**src/rtl/mem_arb_pkg.sv**
```systemverilog
`default_nettype none
// ============================================================================
// Module   : mem_arb_pkg
// Purpose  : Shared types and constants for the two-requester memory port
//            arbiter (FSM state encoding, owner ids, latency counter sizing).
// Ports    : none (package)
// Revision : 1.0 - initial release
// ============================================================================
package mem_arb_pkg;

  typedef enum logic [1:0] {
    IDLE  = 2'd0,
    ISSUE = 2'd1,
    WAIT  = 2'd2,
    DONE  = 2'd3
  } arb_state_t;

  localparam logic OWN_CPU  = 1'b0;
  localparam logic OWN_HOST = 1'b1;

  localparam int MEM_LAT_MAX = 4;
  localparam int LAT_CW      = $clog2(MEM_LAT_MAX + 1);

endpackage : mem_arb_pkg
`default_nettype wire

```
**src/rtl/mem_arb_rr_pick.sv**
```systemverilog
`default_nettype none
// ============================================================================
// Module   : mem_arb_rr_pick
// Purpose  : Combinational two-way round-robin pick. A lone requester wins
//            outright; on a tie the requester that was not granted last wins.
// Ports    : cpu_req, host_req  - request levels
//            last_grant         - owner id of the previous grant
//            gnt_valid          - at least one request present
//            gnt_id             - winning owner id (OWN_CPU / OWN_HOST)
// Revision : 1.0 - initial release
// ============================================================================
module mem_arb_rr_pick
  import mem_arb_pkg::*;
(
  input  logic cpu_req,
  input  logic host_req,
  input  logic last_grant,
  output logic gnt_valid,
  output logic gnt_id
);

  always_comb begin
    gnt_valid = cpu_req | host_req;
    gnt_id    = OWN_CPU;
    if (cpu_req && host_req) begin
      gnt_id = ~last_grant;
    end else if (host_req) begin
      gnt_id = OWN_HOST;
    end
  end

endmodule : mem_arb_rr_pick
`default_nettype wire

```
**src/rtl/mem_port_arbiter.sv**
```systemverilog
`default_nettype none
// ============================================================================
// Module   : mem_port_arbiter
// Purpose  : Shares one single-port memory between the CPU (owner 0) and the
//            host loader (owner 1). Each access runs IDLE -> ISSUE -> WAIT ->
//            DONE with a fixed read latency of MEM_LAT cycles; writes skip WAIT.
// Ports    : CLK, Reset (sync, active-high)
//            cpu_*  : req/we/addr/wdata in, rdata/done out
//            host_* : req/we/addr/wdata in, rdata/done out
//            mem_*  : en/we/addr/wdata out, rdata in
//            busy   : high outside IDLE
//            cpu_wait_cnt (only with ARB_PERF_CNT_EN): saturating count of
//            cycles the CPU requested while the host held the port
// Config   : ARB_PERF_CNT_EN - enables the cpu_wait_cnt output and counter
// Revision : 1.0 - initial release
// ============================================================================
module mem_port_arbiter
  import mem_arb_pkg::*;
#(
  parameter int MEM_LAT = 1,
  parameter int AW      = 16,
  parameter int DW      = 16
) (
  input  logic          CLK,
  input  logic          Reset,
  input  logic          cpu_req,
  input  logic          cpu_we,
  input  logic [AW-1:0] cpu_addr,
  input  logic [DW-1:0] cpu_wdata,
  output logic [DW-1:0] cpu_rdata,
  output logic          cpu_done,
  input  logic          host_req,
  input  logic          host_we,
  input  logic [AW-1:0] host_addr,
  input  logic [DW-1:0] host_wdata,
  output logic [DW-1:0] host_rdata,
  output logic          host_done,
  output logic          mem_en,
  output logic          mem_we,
  output logic [AW-1:0] mem_addr,
  output logic [DW-1:0] mem_wdata,
  input  logic [DW-1:0] mem_rdata,
`ifdef ARB_PERF_CNT_EN
  output logic [15:0]   cpu_wait_cnt,
`endif
  output logic          busy
);

  generate
    if (MEM_LAT < 1 || MEM_LAT > MEM_LAT_MAX) begin : g_bad_mem_lat
      $error("mem_port_arbiter: MEM_LAT out of range 1..4");
    end
  endgenerate

  arb_state_t        state, state_nxt;
  logic [LAT_CW-1:0] lat_cnt, lat_cnt_nxt;
  logic              last_grant;
  logic              owner;
  logic              lat_we;
  logic [AW-1:0]     lat_addr;
  logic [DW-1:0]     lat_wdata;
  logic              gnt_valid;
  logic              gnt_id;
  logic              grant;
  logic              capture;

  mem_arb_rr_pick u_pick (
    .cpu_req    (cpu_req),
    .host_req   (host_req),
    .last_grant (last_grant),
    .gnt_valid  (gnt_valid),
    .gnt_id     (gnt_id)
  );

  // Requests are only looked at in IDLE, so anything the requesters do
  // after the grant cannot disturb the access in flight.
  assign grant   = (state == IDLE) && gnt_valid;
  // Read data is valid in the last WAIT cycle (lat_cnt == 1).
  assign capture = (state == WAIT) && (lat_cnt == LAT_CW'(1));

  always_comb begin
    state_nxt   = state;
    lat_cnt_nxt = lat_cnt;
    case (state)
      IDLE: begin
        if (gnt_valid) state_nxt = ISSUE;
      end
      ISSUE: begin
        if (lat_we) begin
          state_nxt = DONE;
        end else begin
          lat_cnt_nxt = LAT_CW'(MEM_LAT);
          state_nxt   = WAIT;
        end
      end
      WAIT: begin
        lat_cnt_nxt = lat_cnt - LAT_CW'(1);
        if (lat_cnt == LAT_CW'(1)) state_nxt = DONE;
      end
      DONE: begin
        state_nxt = IDLE;
      end
      default: begin
        state_nxt = IDLE;
      end
    endcase
  end

  always_ff @(posedge CLK) begin
    if (Reset) begin
      state      <= IDLE;
      lat_cnt    <= '0;
      last_grant <= OWN_HOST;   // CPU wins the first tie
      owner      <= OWN_CPU;
      lat_we     <= 1'b0;
      lat_addr   <= '0;
      lat_wdata  <= '0;
      cpu_rdata  <= '0;
      host_rdata <= '0;
    end else begin
      state   <= state_nxt;
      lat_cnt <= lat_cnt_nxt;
      if (grant) begin
        last_grant <= gnt_id;
        owner      <= gnt_id;
        lat_we     <= (gnt_id == OWN_HOST) ? host_we    : cpu_we;
        lat_addr   <= (gnt_id == OWN_HOST) ? host_addr  : cpu_addr;
        lat_wdata  <= (gnt_id == OWN_HOST) ? host_wdata : cpu_wdata;
      end
      if (capture) begin
        if (owner == OWN_HOST) host_rdata <= mem_rdata;
        else                   cpu_rdata  <= mem_rdata;
      end
    end
  end

  assign mem_en    = (state == ISSUE);
  assign mem_we    = mem_en & lat_we;
  assign mem_addr  = lat_addr;
  assign mem_wdata = lat_wdata;
  assign cpu_done  = (state == DONE) && (owner == OWN_CPU);
  assign host_done = (state == DONE) && (owner == OWN_HOST);
  assign busy      = (state != IDLE);

`ifdef ARB_PERF_CNT_EN
  // CPU is waiting when it requests in an IDLE cycle the host wins, or in
  // any cycle of an access the host owns.
  logic cpu_waiting;
  assign cpu_waiting = cpu_req &&
                       ((grant && (gnt_id == OWN_HOST)) ||
                        ((state != IDLE) && (owner == OWN_HOST)));

  always_ff @(posedge CLK) begin
    if (Reset) begin
      cpu_wait_cnt <= '0;
    end else if (cpu_waiting && (cpu_wait_cnt != 16'hFFFF)) begin
      cpu_wait_cnt <= cpu_wait_cnt + 16'd1;
    end
  end
`else
  // Performance counter not built.
`endif

endmodule : mem_port_arbiter
`default_nettype wire

```
**config.mk**
```make
export PLATFORM = asap7
export DESIGN_NAME = mem_port_arbiter
export DESIGN_NICKNAME = d
export VERILOG_FILES = /design/src/rtl/mem_arb_pkg.sv /design/src/rtl/mem_arb_rr_pick.sv /design/src/rtl/mem_port_arbiter.sv
export SDC_FILE = /design/constraint.sdc
export NUM_CORES = 1
export LEC_CHECK = 0
export BUFFER_PORTS_ARGS = -buffer_cell BUFx2_ASAP7_75t_R
export CORE_MARGIN = 2.5
export CORE_UTILIZATION = 54
export CORNER = BC
export CTS_CLUSTER_DIAMETER = 15
export DETAILED_ROUTE_END_ITERATION = 16
export PLACE_DENSITY = 0.87
export SETUP_SLACK_MARGIN = 5.0
export SLEW_MARGIN = 20
export SYNTH_ARGS = -nofsm -noshare
export SYNTH_HDL_FRONTEND = slang
export SYNTH_HIERARCHICAL = 1
export SYNTH_MINIMUM_KEEP_SIZE = 0
export SYNTH_SLANG_ARGS = --single-unit
```
**constraint.sdc**
```tcl
# times in ps, capacitances in fF
create_clock -name CLK -period 430 [get_ports CLK]
set_clock_uncertainty 20 [all_clocks]
set_input_delay 86 -clock CLK [delete_from_list [all_inputs] [get_ports CLK]]
set_output_delay 86 -clock CLK [all_outputs]
set_load 1 [all_outputs]
```
==> impl_metrics.json, run 1 <==
{
  "ant_nets": 0,
  "power_w": 0.000663,
  "drt-pass1-iter-count": 4,
  "grt_max_degree": 68,
  "place_congestion": 0.567,
  "cp_num_buf_inv": 3,
  "dpl.hpwl_um": 1010,
  "netlist_instances": 406,
  "m2_length_um": 402,
  "rsz0062_at_grt": "false",
  "grt_use_total_pct": 6.94,
  "status": "finished, final reports clean",
  "num_rows": 35,
  "pwr-share-clk_pct": 27.2,
  "min_from": "mem_wdata[9]$_SDFFE_PP0P_",
  "peakVddDrop_v": 0.00282,
  "r2r_end": "host_rdata[2]$_SDFFE_PP0P_",
  "power.density_nw_per_um2": 10500,
  "swShare_pct": 30.3,
  "diodes": 0,
  "final.setup.tns_ps": 0,
  "hold_path.class": "reg -> reg",
  "p_comb_share_pct": 25.2,
  "syn_nets": 492,
  "ys_ff_latch": 72,
  "yosysTopAreaCellShare_pct": 40.7,
  "crit_path_start_kind": "flip-flop",
  "timing.rr.start": "state[0]$_SDFFE_PP0P_",
  "via_per_inst": 6.30,
  "die_y_um": 14.8,
  "period_share_pct": 69.4,
  "rr_worst_depth": 4,
  "dr.first_iter.drc_count": 118,
  "cts_max_path_buffers": 2,
  "cts-root-buf": "BUFx2",
  "cts_setup_buffers": 0,
  "pwr-share-seq_pct": 47.5,
  "cts_resized": 0,
  "first_global_vias": 3828,
  "ios": 155,
  "min_path_cells": 1,
  "maxCapViolations": 0,
  "setup_violations": 0,
  "cts.htree.levels": 3,
  "path_clk_slew_ps": 28,
  "cp_common_cell": "INVx1",
  "clock_latency_ps": 47,
  "grt_pass1_wl_um": 1920,
  "holdPathEnd": "mem_wdata[9]$_SDFFE_PP0P_",
  "final_area_um2": 63.3,
  "dieArea_um2": 218,
  "m3_length_um": 525,
  "max_stage_delay_ps": 64,
  "ys_warn_count": 33,
  "m4WireLength_um": 241,
  "drive_gt1_share_pct": 46.0,
  "worst_pin_slew_ps": 201,
  "slew_violations": 0,
  "syn2layout_area_growth_pct": 22.9,
  "cp.required_ps": 324,
  "fmax_mhz": 3350,
  "syn_avg_cell_area_um2": 0.127,
  "cts_hold_buf": 0,
  "crit_path_top_delay_cell": "DFFHQNx1",
  "relSlewSlack_pct": 37.1,
  "crit_family": "flip-flops",
  "crit_fanout": 9,
  "synthDistinctLibCells": 25,
  "layout.nets": 629,
  "p_int_w": 0.000462,
  "total_leakage_power_nw": 35.5,
  "cts_sinks": 72,
  "seq_area_frac_synth_pct": 40.7,
  "cts_tree": "built",
  "synth_top_area_cell": "DFFHQNx1",
  "die_x_um": 14.8,
  "fin_crit_ps": 298,
  "rrSetupSlack_ps": 157,
  "path_cells": "INVx1 -> OR3x1 -> INVx1 -> BUFx2",
  "io_buffers": 154,
  "path_class": "reg -> out",
  "wl_per_cell_um": 2.07,
  "vias": 3896,
  "crit_path_end_kind": "output pin",
  "cts_buffers": 9,
  "crit_arrival_ps": 192,
  "synthTopCellsByArea": "DFFHQNx1 (41%), OA211x2 (15%), AOI211x1 (12%), NAND2x1 (12%), INVx1 (9.1%)",
  "wl_um": 1280,
  "place_area_um2": 61.6,
  "syn_area_um2": 51.5,
  "p_sw_w": 0.000201,
  "hold_violations": 0,
  "drc_errors": 0,
  "grt_overflow": 0,
  "start_util_pct": 56.1,
  "coreArea_um2": 91.9
}
sequential cells by signal, indices dropped and copies added, names as in the netlist:
name        flops
cpu_rdata      16
host_rdata     16
mem_addr       16
mem_wdata      16
lat_cnt         3
state           2
last_grant      1
lat_we          1
owner           1
cells in the final DEF, fill, tap and decap left out, types with 2 or more instances in the layout:
cell / synthesis / layout
OR3x1: 3 / 3
INVx1: 107 / 107
NAND2x1: 68 / 68
OA21x2: 5 / 5
OR5x1: 2 / 2
OA211x2: 66 / 66
INVx5: 0 / 2
AND4x1: 2 / 2
AOI211x1: 34 / 34
BUFx3: 1 / 2
AND2x2: 2 / 2
AND3x1: 3 / 3
OR2x2: 3 / 3
BUFx2: 17 / 163
DFFHQNx1: 72 / 72
INVx3: 1 / 4
AO21x1: 2 / 2
worst max-delay path by stage:
| stage | startpoint | endpoint | slack (ps) | cells past startpoint |
|---|---|---|---|---|
| floorplan | cpu_req | mem_addr[10]$_SDFFE_PP0P_ | 214 | 5 |
| global placement | host_req | mem_wdata[15]$_SDFFE_PP0P_ | 158 | 5 |
| detailed placement | cpu_req | mem_wdata[11]$_SDFFE_PP0P_ | 156 | 5 |
| CTS | state[1]$_SDFFE_PP0P_ | mem_we | 131 | 4 |
| global route | state[1]$_SDFFE_PP0P_ | mem_we | 122 | 4 |
| finish | state[1]$_SDFFE_PP0P_ | mem_we | 132 | 4 |
per-layer routing:
layer,vias up,GRT usage (%)
M1,1584,-
M6,0,0
M5,2,3.82
M3,282,12.0
M7,-,0
M2,1941,12.4
M4,87,6.39
kinds of logic after synthesis:
| family | after synthesis | synth area share [%] |
|---|---|---|
| compound gates | 110 | 28.5 |
| xor+xnor | 1 | 0.311 |
| buf+inv | 139 | 15.9 |
| flops | 72 | 40.7 |
| simple gates | 84 | 14.5 |
synth_stat cells:
master	n
AND2x2	2
AND3x1	3
AND4x1	2
AO21x1	2
AO32x1	1
AOI211x1	34
AOI21x1	1
BUFx12f	4
BUFx2	17
BUFx3	1
BUFx4f	5
BUFx6f	3
DFFHQNx1	72
INVx1	107
INVx2	1
INVx3	1
NAND2x1	68
NAND2x2	1
OA211x2	66
OA21x2	5
OAI21x1	1
OR2x2	3
OR3x1	3
OR5x1	2
XNOR2x2	1
per-stage QoR:
stage | setup slack (ps) | hold WS, ps | utilization (%) | std cells
3_3_place_gp | 158 | 20.2 | 67.0 | 602
6_report | 132 | 21.3 | 69.0 | 618
2_1_floorplan | 214 | 19.0 | - | 406
3_5_place_dp | 156 | 20.0 | 67.0 | 602
4_1_cts | 131 | 21.5 | 69.0 | 618
5_1_grt | 122 | 22.5 | 69.0 | 618
power by group through the flow:
stage | combinational (W) | sequential (W) | clock (W)
2_1_floorplan | 0.000122 | 0.000321 | 0
3_3_place_gp | 0.000166 | 0.000325 | 0
3_5_place_dp | 0.000168 | 0.000325 | 0
4_1_cts | 0.000169 | 0.000315 | 0.000182
5_1_grt | 0.000177 | 0.000317 | 0.000189
6_report | 0.000167 | 0.000315 | 0.000180
layout make-up:
| cell class | count | area (µm²) |
|---|---|---|
| Timing Repair Buffer | 156 | 11.4 |
| Multi-Input combinational cell | 195 | 22.3 |
| Clock buffer | 11 | 1.33 |
| Tap cell | 70 | 2.04 |
| Clock inverter | 5 | 0.423 |
| Inverter | 109 | 4.81 |
| Fill cell | 472 | 28.5 |
| Sequential cell | 72 | 21.0 |
Power figures use the tool's default switching activity.
==> run 2, diff against run 1 <==
--- a/config.mk
+++ b/config.mk
@@ -7,11 +7,11 @@
 export LEC_CHECK = 0
 export BUFFER_PORTS_ARGS = -buffer_cell BUFx2_ASAP7_75t_R
 export CORE_MARGIN = 2.5
-export CORE_UTILIZATION = 54
+export CORE_UTILIZATION = 46
 export CORNER = BC
 export CTS_CLUSTER_DIAMETER = 15
 export DETAILED_ROUTE_END_ITERATION = 16
-export PLACE_DENSITY = 0.87
+export PLACE_DENSITY = 0.79
 export SETUP_SLACK_MARGIN = 5.0
 export SLEW_MARGIN = 20
 export SYNTH_ARGS = -nofsm -noshare
==> constraint.sdc (replaced) <==
# times in ps, capacitances in fF
create_clock -name CLK -period 270 [get_ports CLK]
set_clock_uncertainty 20 [all_clocks]
set_input_delay 54 -clock CLK [delete_from_list [all_inputs] [get_ports CLK]]
set_output_delay 54 -clock CLK [all_outputs]
set_load 1 [all_outputs]
==> run 2 against run 1 <==
Critical path depth did not move; sequential power rose by 59%; via count increased by 0.51%; final area increased by 2.5%; count of clock-buffer cells in the layout grew 4; register-to-register slack lost 100 ps; first-iteration DRC count down 58%; hold slack worse by 15 ps; die area is 11% higher; critical path type unchanged; largest power group unchanged.
==> impl_metrics.json, run 2 (same netlist as run 1, synthesis figures left out) <==
{
  "ios": 155,
  "fin_crit_ps": 254,
  "diodes": 0,
  "ant_nets": 0,
  "layout_common_cells": "BUFx2 (163), INVx1 (107), DFFHQNx1 (71)",
  "maxCapViolations": 0,
  "cts_sinks": 72,
  "grt_max_degree": 49,
  "final_area_um2": 64.9,
  "period_share_pct": 94.2,
  "drive_gt1_share_pct": 46.9,
  "cts_setup_buffers": 0,
  "status": "finished, final reports clean",
  "min_from": "mem_rdata[13]",
  "via_per_inst": 6.20,
  "setup_violations": 0,
  "cts.htree.levels": 3,
  "hold_ws_ps": 5.84,
  "place_area_um2": 62.6,
  "path_clk_slew_ps": 28,
  "die_y_um": 15.6,
  "final.setup.tns_ps": 0,
  "dpl.hpwl_um": 1040,
  "seqCellArea_um2": 21.0,
  "worst_pin_slew_ps": 128,
  "start_util_pct": 47.7,
  "fillers": 556,
  "power_w": 0.00113,
  "drc_errors": 0,
  "layout.nets": 637,
  "dr.first_iter.drc_count": 50,
  "crit_fanout": 9,
  "first_global_vias": 3819,
  "syn2layout_area_growth_pct": 25.9,
  "clock_latency_ps": 46,
  "fmax_mhz": 3930,
  "dieArea_um2": 243,
  "hold_violations": 0,
  "cts_max_path_buffers": 2,
  "vias": 3916,
  "min_path_cells": 2,
  "m3_length_um": 489,
  "crit_path_end_kind": "output pin",
  "cts_buffers": 9,
  "coreArea_um2": 108,
  "power.density_nw_per_um2": 17400,
  "cts_tree": "built",
  "m2_length_um": 448,
  "drt-pass1-iter-count": 2,
  "rsz0062_at_grt": "false",
  "die_x_um": 15.6,
  "path_class": "reg -> out",
  "grt_overflow": 0,
  "timing.rr.start": "state[0]$_SDFFE_PP0P_",
  "crit_path_start_kind": "flip-flop",
  "peakVddDrop_v": 0.00623,
  "wl_per_cell_um": 2.05,
  "layout_commonest_cell": "BUFx2",
  "rr_worst_depth": 5,
  "cts-root-buf": "BUFx2",
  "grt_use_total_pct": 6.21,
  "io_buffers": 154,
  "place_congestion": 0.524,
  "crit_arrival_ps": 180,
  "num_rows": 38,
  "wl_um": 1290,
  "slew_violations": 0,
  "multi_input_area_um2": 22.3,
  "m4WireLength_um": 225,
  "cp-startpoint": "state[1]$_SDFFE_PP0P_",
  "relSlewSlack_pct": 60.0,
  "grt_pass1_wl_um": 1950,
  "hold_path.class": "in -> reg",
  "cp.required_ps": 196,
  "total_leakage_power_nw": 36.9
}
run 2: cell count changes in the layout (fill, tap and decap cells not counted), sizes merged:
cell,before,now
INV,114,110
BUF,167,179
run 2: final cells by class:
| cell class | count | share of cell area (%) |
|---|---|---|
| clock buffer | 15 | 3.44 |
| clock inverter | 1 | 0.112 |
| inverter | 109 | 7.41 |
| multi-input combinational | 195 | 34.4 |
| sequential | 72 | 32.4 |
| tap | 76 | 3.41 |
| timing repair buffer | 164 | 18.8 |
run 2: path summary, 6_finish.rpt:
check	slack, ps	to
worst max-delay path	16	mem_we
worst min-delay path	6	host_rdata[13]$_SDFFE_PP0P_
worst max register to register	54	cpu_rdata[10]$_SDFFE_PP0P_
worst min register to register	21	mem_wdata[5]$_SDFFE_PP0P_
run 2: where the power goes:
| part | internal (W) | switching, W | total (W) |
|---|---|---|---|
| Sequential | 0.000466 | 0.0000352 | 0.000501 |
| Clock | 0.000212 | 0.000148 | 0.000360 |
| Combinational | 0.000140 | 0.000130 | 0.000271 |
| Total | 0.000819 | 0.000313 | 0.00113 |
run 2: stage by stage:
stage                     util (%)  instances  setup WS (ps)
final                         60.1        632           15.6
after global routing          60.1        632           6.38
after CTS                     60.1        632           13.4
after detailed placement      57.9        616           58.3
after global placement        57.9        616           60.7
after floorplan                  -        406           76.9
run 2: metal layers:
metal | share of wire, % | global-route usage, % | up-vias
M3 | 38 | 9.82 | 247
M7 | 0 | 0 | -
M4 | 17 | 5.96 | 79
M2 | 35 | 11.3 | 1990
M5 | 10 | 4.21 | 0
M1 | - | - | 1600
M6 | 0 | 0 | 0
run 2: repair_timing:
item                                    4_1_cts  5_1_grt
endpoints found under the setup margin        1        0
gates resized for setup                       1        0
hold buffers                                  0        0
run 2: worst max-delay path: stages (launching register included):
cell      delay [ps]
DFFHQNx2          58
INVx1             21
OR3x1             32
INVx1              9
BUFx2             14
==> run 3, diff against run 2 <==
--- a/config.mk
+++ b/config.mk
@@ -6,12 +6,15 @@
 export NUM_CORES = 1
 export LEC_CHECK = 0
 export BUFFER_PORTS_ARGS = -buffer_cell BUFx2_ASAP7_75t_R
+export CELL_PAD_IN_SITES_DETAIL_PLACEMENT = 0
+export CELL_PAD_IN_SITES_GLOBAL_PLACEMENT = 1
 export CORE_MARGIN = 2.5
-export CORE_UTILIZATION = 46
+export CORE_UTILIZATION = 34
 export CORNER = BC
 export CTS_CLUSTER_DIAMETER = 15
 export DETAILED_ROUTE_END_ITERATION = 16
-export PLACE_DENSITY = 0.79
+export GPL_TIMING_DRIVEN = 0
+export PLACE_DENSITY_LB_ADDON = 0.1
 export SETUP_SLACK_MARGIN = 5.0
 export SLEW_MARGIN = 20
 export SYNTH_ARGS = -nofsm -noshare
==> run 3 against run 2 <==
Sequential power barely moved; count of clock-buffer cells in the layout shrank 1; utilization is 14 points lower; sequential cell count stayed put; worst setup slack improved by 5.7 ps; power rose by 2.3%; combinational power up 5%; final area rose by 4.2%; first-iteration DRC count increased by 78%; largest cell class unchanged.
==> impl_metrics.json, run 3 (same netlist as run 1, synthesis figures left out) <==
{
  "period_share_pct": 92.1,
  "crit_path_start_kind": "flip-flop",
  "dpl.cell_count": 647,
  "io_buffers": 153,
  "status": "finished, final reports clean",
  "p_int_w": 0.000836,
  "peakVddDrop_v": 0.00479,
  "power.density_nw_per_um2": 17100,
  "fin_util_pct": 46.4,
  "p_sw_w": 0.000322,
  "worst_pin_slew_ps": 59.2,
  "dpl.hpwl_um": 1170,
  "p_comb_share_pct": 24.6,
  "first_global_vias": 3897,
  "cts.htree.levels": 3,
  "wl_per_cell_um": 2.19,
  "die_y_um": 17.3,
  "fin_cells": 663,
  "power_w": 0.00116,
  "crit_arrival_ps": 175,
  "swShare_pct": 27.8,
  "place_congestion": 0.508,
  "maxCapViolations": 0,
  "drc_errors": 0,
  "hold_violations": 0,
  "fmax_mhz": 4020,
  "crit_path_top_delay_cell": "DFFHQNx1",
  "grt_use_total_pct": 5.92,
  "cts_max_path_buffers": 2,
  "setup_violations": 0,
  "fin_crit_ps": 249,
  "dieArea_um2": 300,
  "start_util_pct": 35.4,
  "cts_sinks": 72,
  "clock_latency_ps": 47,
  "num_rows": 44,
  "vias": 3998,
  "dr.first_iter.drc_count": 89,
  "pwr-share-seq_pct": 43.2,
  "diodes": 0,
  "total_leakage_power_nw": 40.7,
  "cts-root-buf": "BUFx4",
  "drt-pass1-iter-count": 4,
  "pwr-share-clk_pct": 32.2,
  "final.setup.tns_ps": 0,
  "die_x_um": 17.3,
  "cts_buffers": 9,
  "crit_path_end_kind": "output pin",
  "ant_nets": 0,
  "layout_commonest_cell": "BUFx2",
  "ios": 155,
  "layout_common_cells": "BUFx2 (171), INVx1 (107), DFFHQNx1 (72)",
  "hold_path.class": "in -> reg",
  "cts_tree": "built",
  "via_per_inst": 6.03,
  "relSlewSlack_pct": 81.5,
  "cts_resized": 0,
  "hold_ws_ps": 2.88,
  "grt_pass1_wl_um": 2180,
  "cp_common_cell": "INVx1",
  "max_stage_delay_ps": 40,
  "path_class": "reg -> out",
  "coreArea_um2": 146,
  "grt_overflow": 0,
  "drive_gt1_share_pct": 48.5,
  "cp.required_ps": 196,
  "slew_violations": 0,
  "path_clk_slew_ps": 17,
  "grt_max_degree": 13,
  "wl_um": 1450,
  "cts_hold_buf": 0,
  "rsz0062_at_grt": "false",
  "syn2layout_area_growth_pct": 31.2,
  "crit_fanout": 9,
  "path_cells": "BUFx6f -> INVx1 -> OR3x1 -> INVx1 -> BUFx2",
  "layout.nets": 656,
  "cts_setup_buffers": 0
}
## run 3: changes by cell type in the layout (fill, tap and decap cells not counted), sizes merged
cell  before  now
BUF      179  197
INV      110  111
## run 3: final timing paths
kind	start	end	slack (ps)	cells after the start
worst max-delay path	state[1]$_SDFFE_PP0P_	mem_we	21	5
worst min-delay path	Reset	mem_wdata[15]$_SDFFE_PP0P_	3	2
worst max register to register	state[0]$_SDFFE_PP0P_	cpu_rdata[4]$_SDFFE_PP0P_	66	6
worst min register to register	mem_addr[3]$_SDFFE_PP0P_	mem_addr[3]$_SDFFE_PP0P_	20	1
## run 3: cell type report
type	count	area [µm²]
flip-flops and latches	72	21.0
plain buffers	30	3.40
fillers	816	78.0
inverters	109	4.81
well taps	88	2.57
clock inverters	2	0.146
clock buffers	14	2.22
repair buffers	153	11.2
multi-input cells	195	22.3
## run 3: critical path: cells and delay by family, from the launching register on
kind	cells	cell delay, ps
buffers and inverters	4	55
DFF	1	40
and+or+nand+nor	1	31
## run 3: power by group through the flow
stage                     Clock (W)  Combinational, W  Sequential, W
after floorplan                   0          0.000194       0.000511
after global routing       0.000392          0.000304       0.000503
after detailed placement          0          0.000290       0.000515
after CTS                  0.000378          0.000291       0.000500
after global placement            0          0.000290       0.000515
final                      0.000372          0.000285       0.000500
## run 3: per-layer routing
layer | vias up | wire length, µm | global-route usage (%)
M2 | 1971 | 478 | 10.5
M1 | 1638 | - | -
M7 | - | 0 | 0
M5 | 6 | 177 | 4.89
M4 | 116 | 246 | 5.38
M6 | 0 | 0 | 0
M3 | 267 | 548 | 9.12
## run 3: metrics by stage
step | area, µm² | setup slack, ps
after global routing | 67.6 | 10.3
after global placement | 65.3 | 57.2
after CTS | 67.6 | 18.4
final | 67.6 | 21.3
after floorplan | 51.5 | 76.9
after detailed placement | 65.3 | 57.2
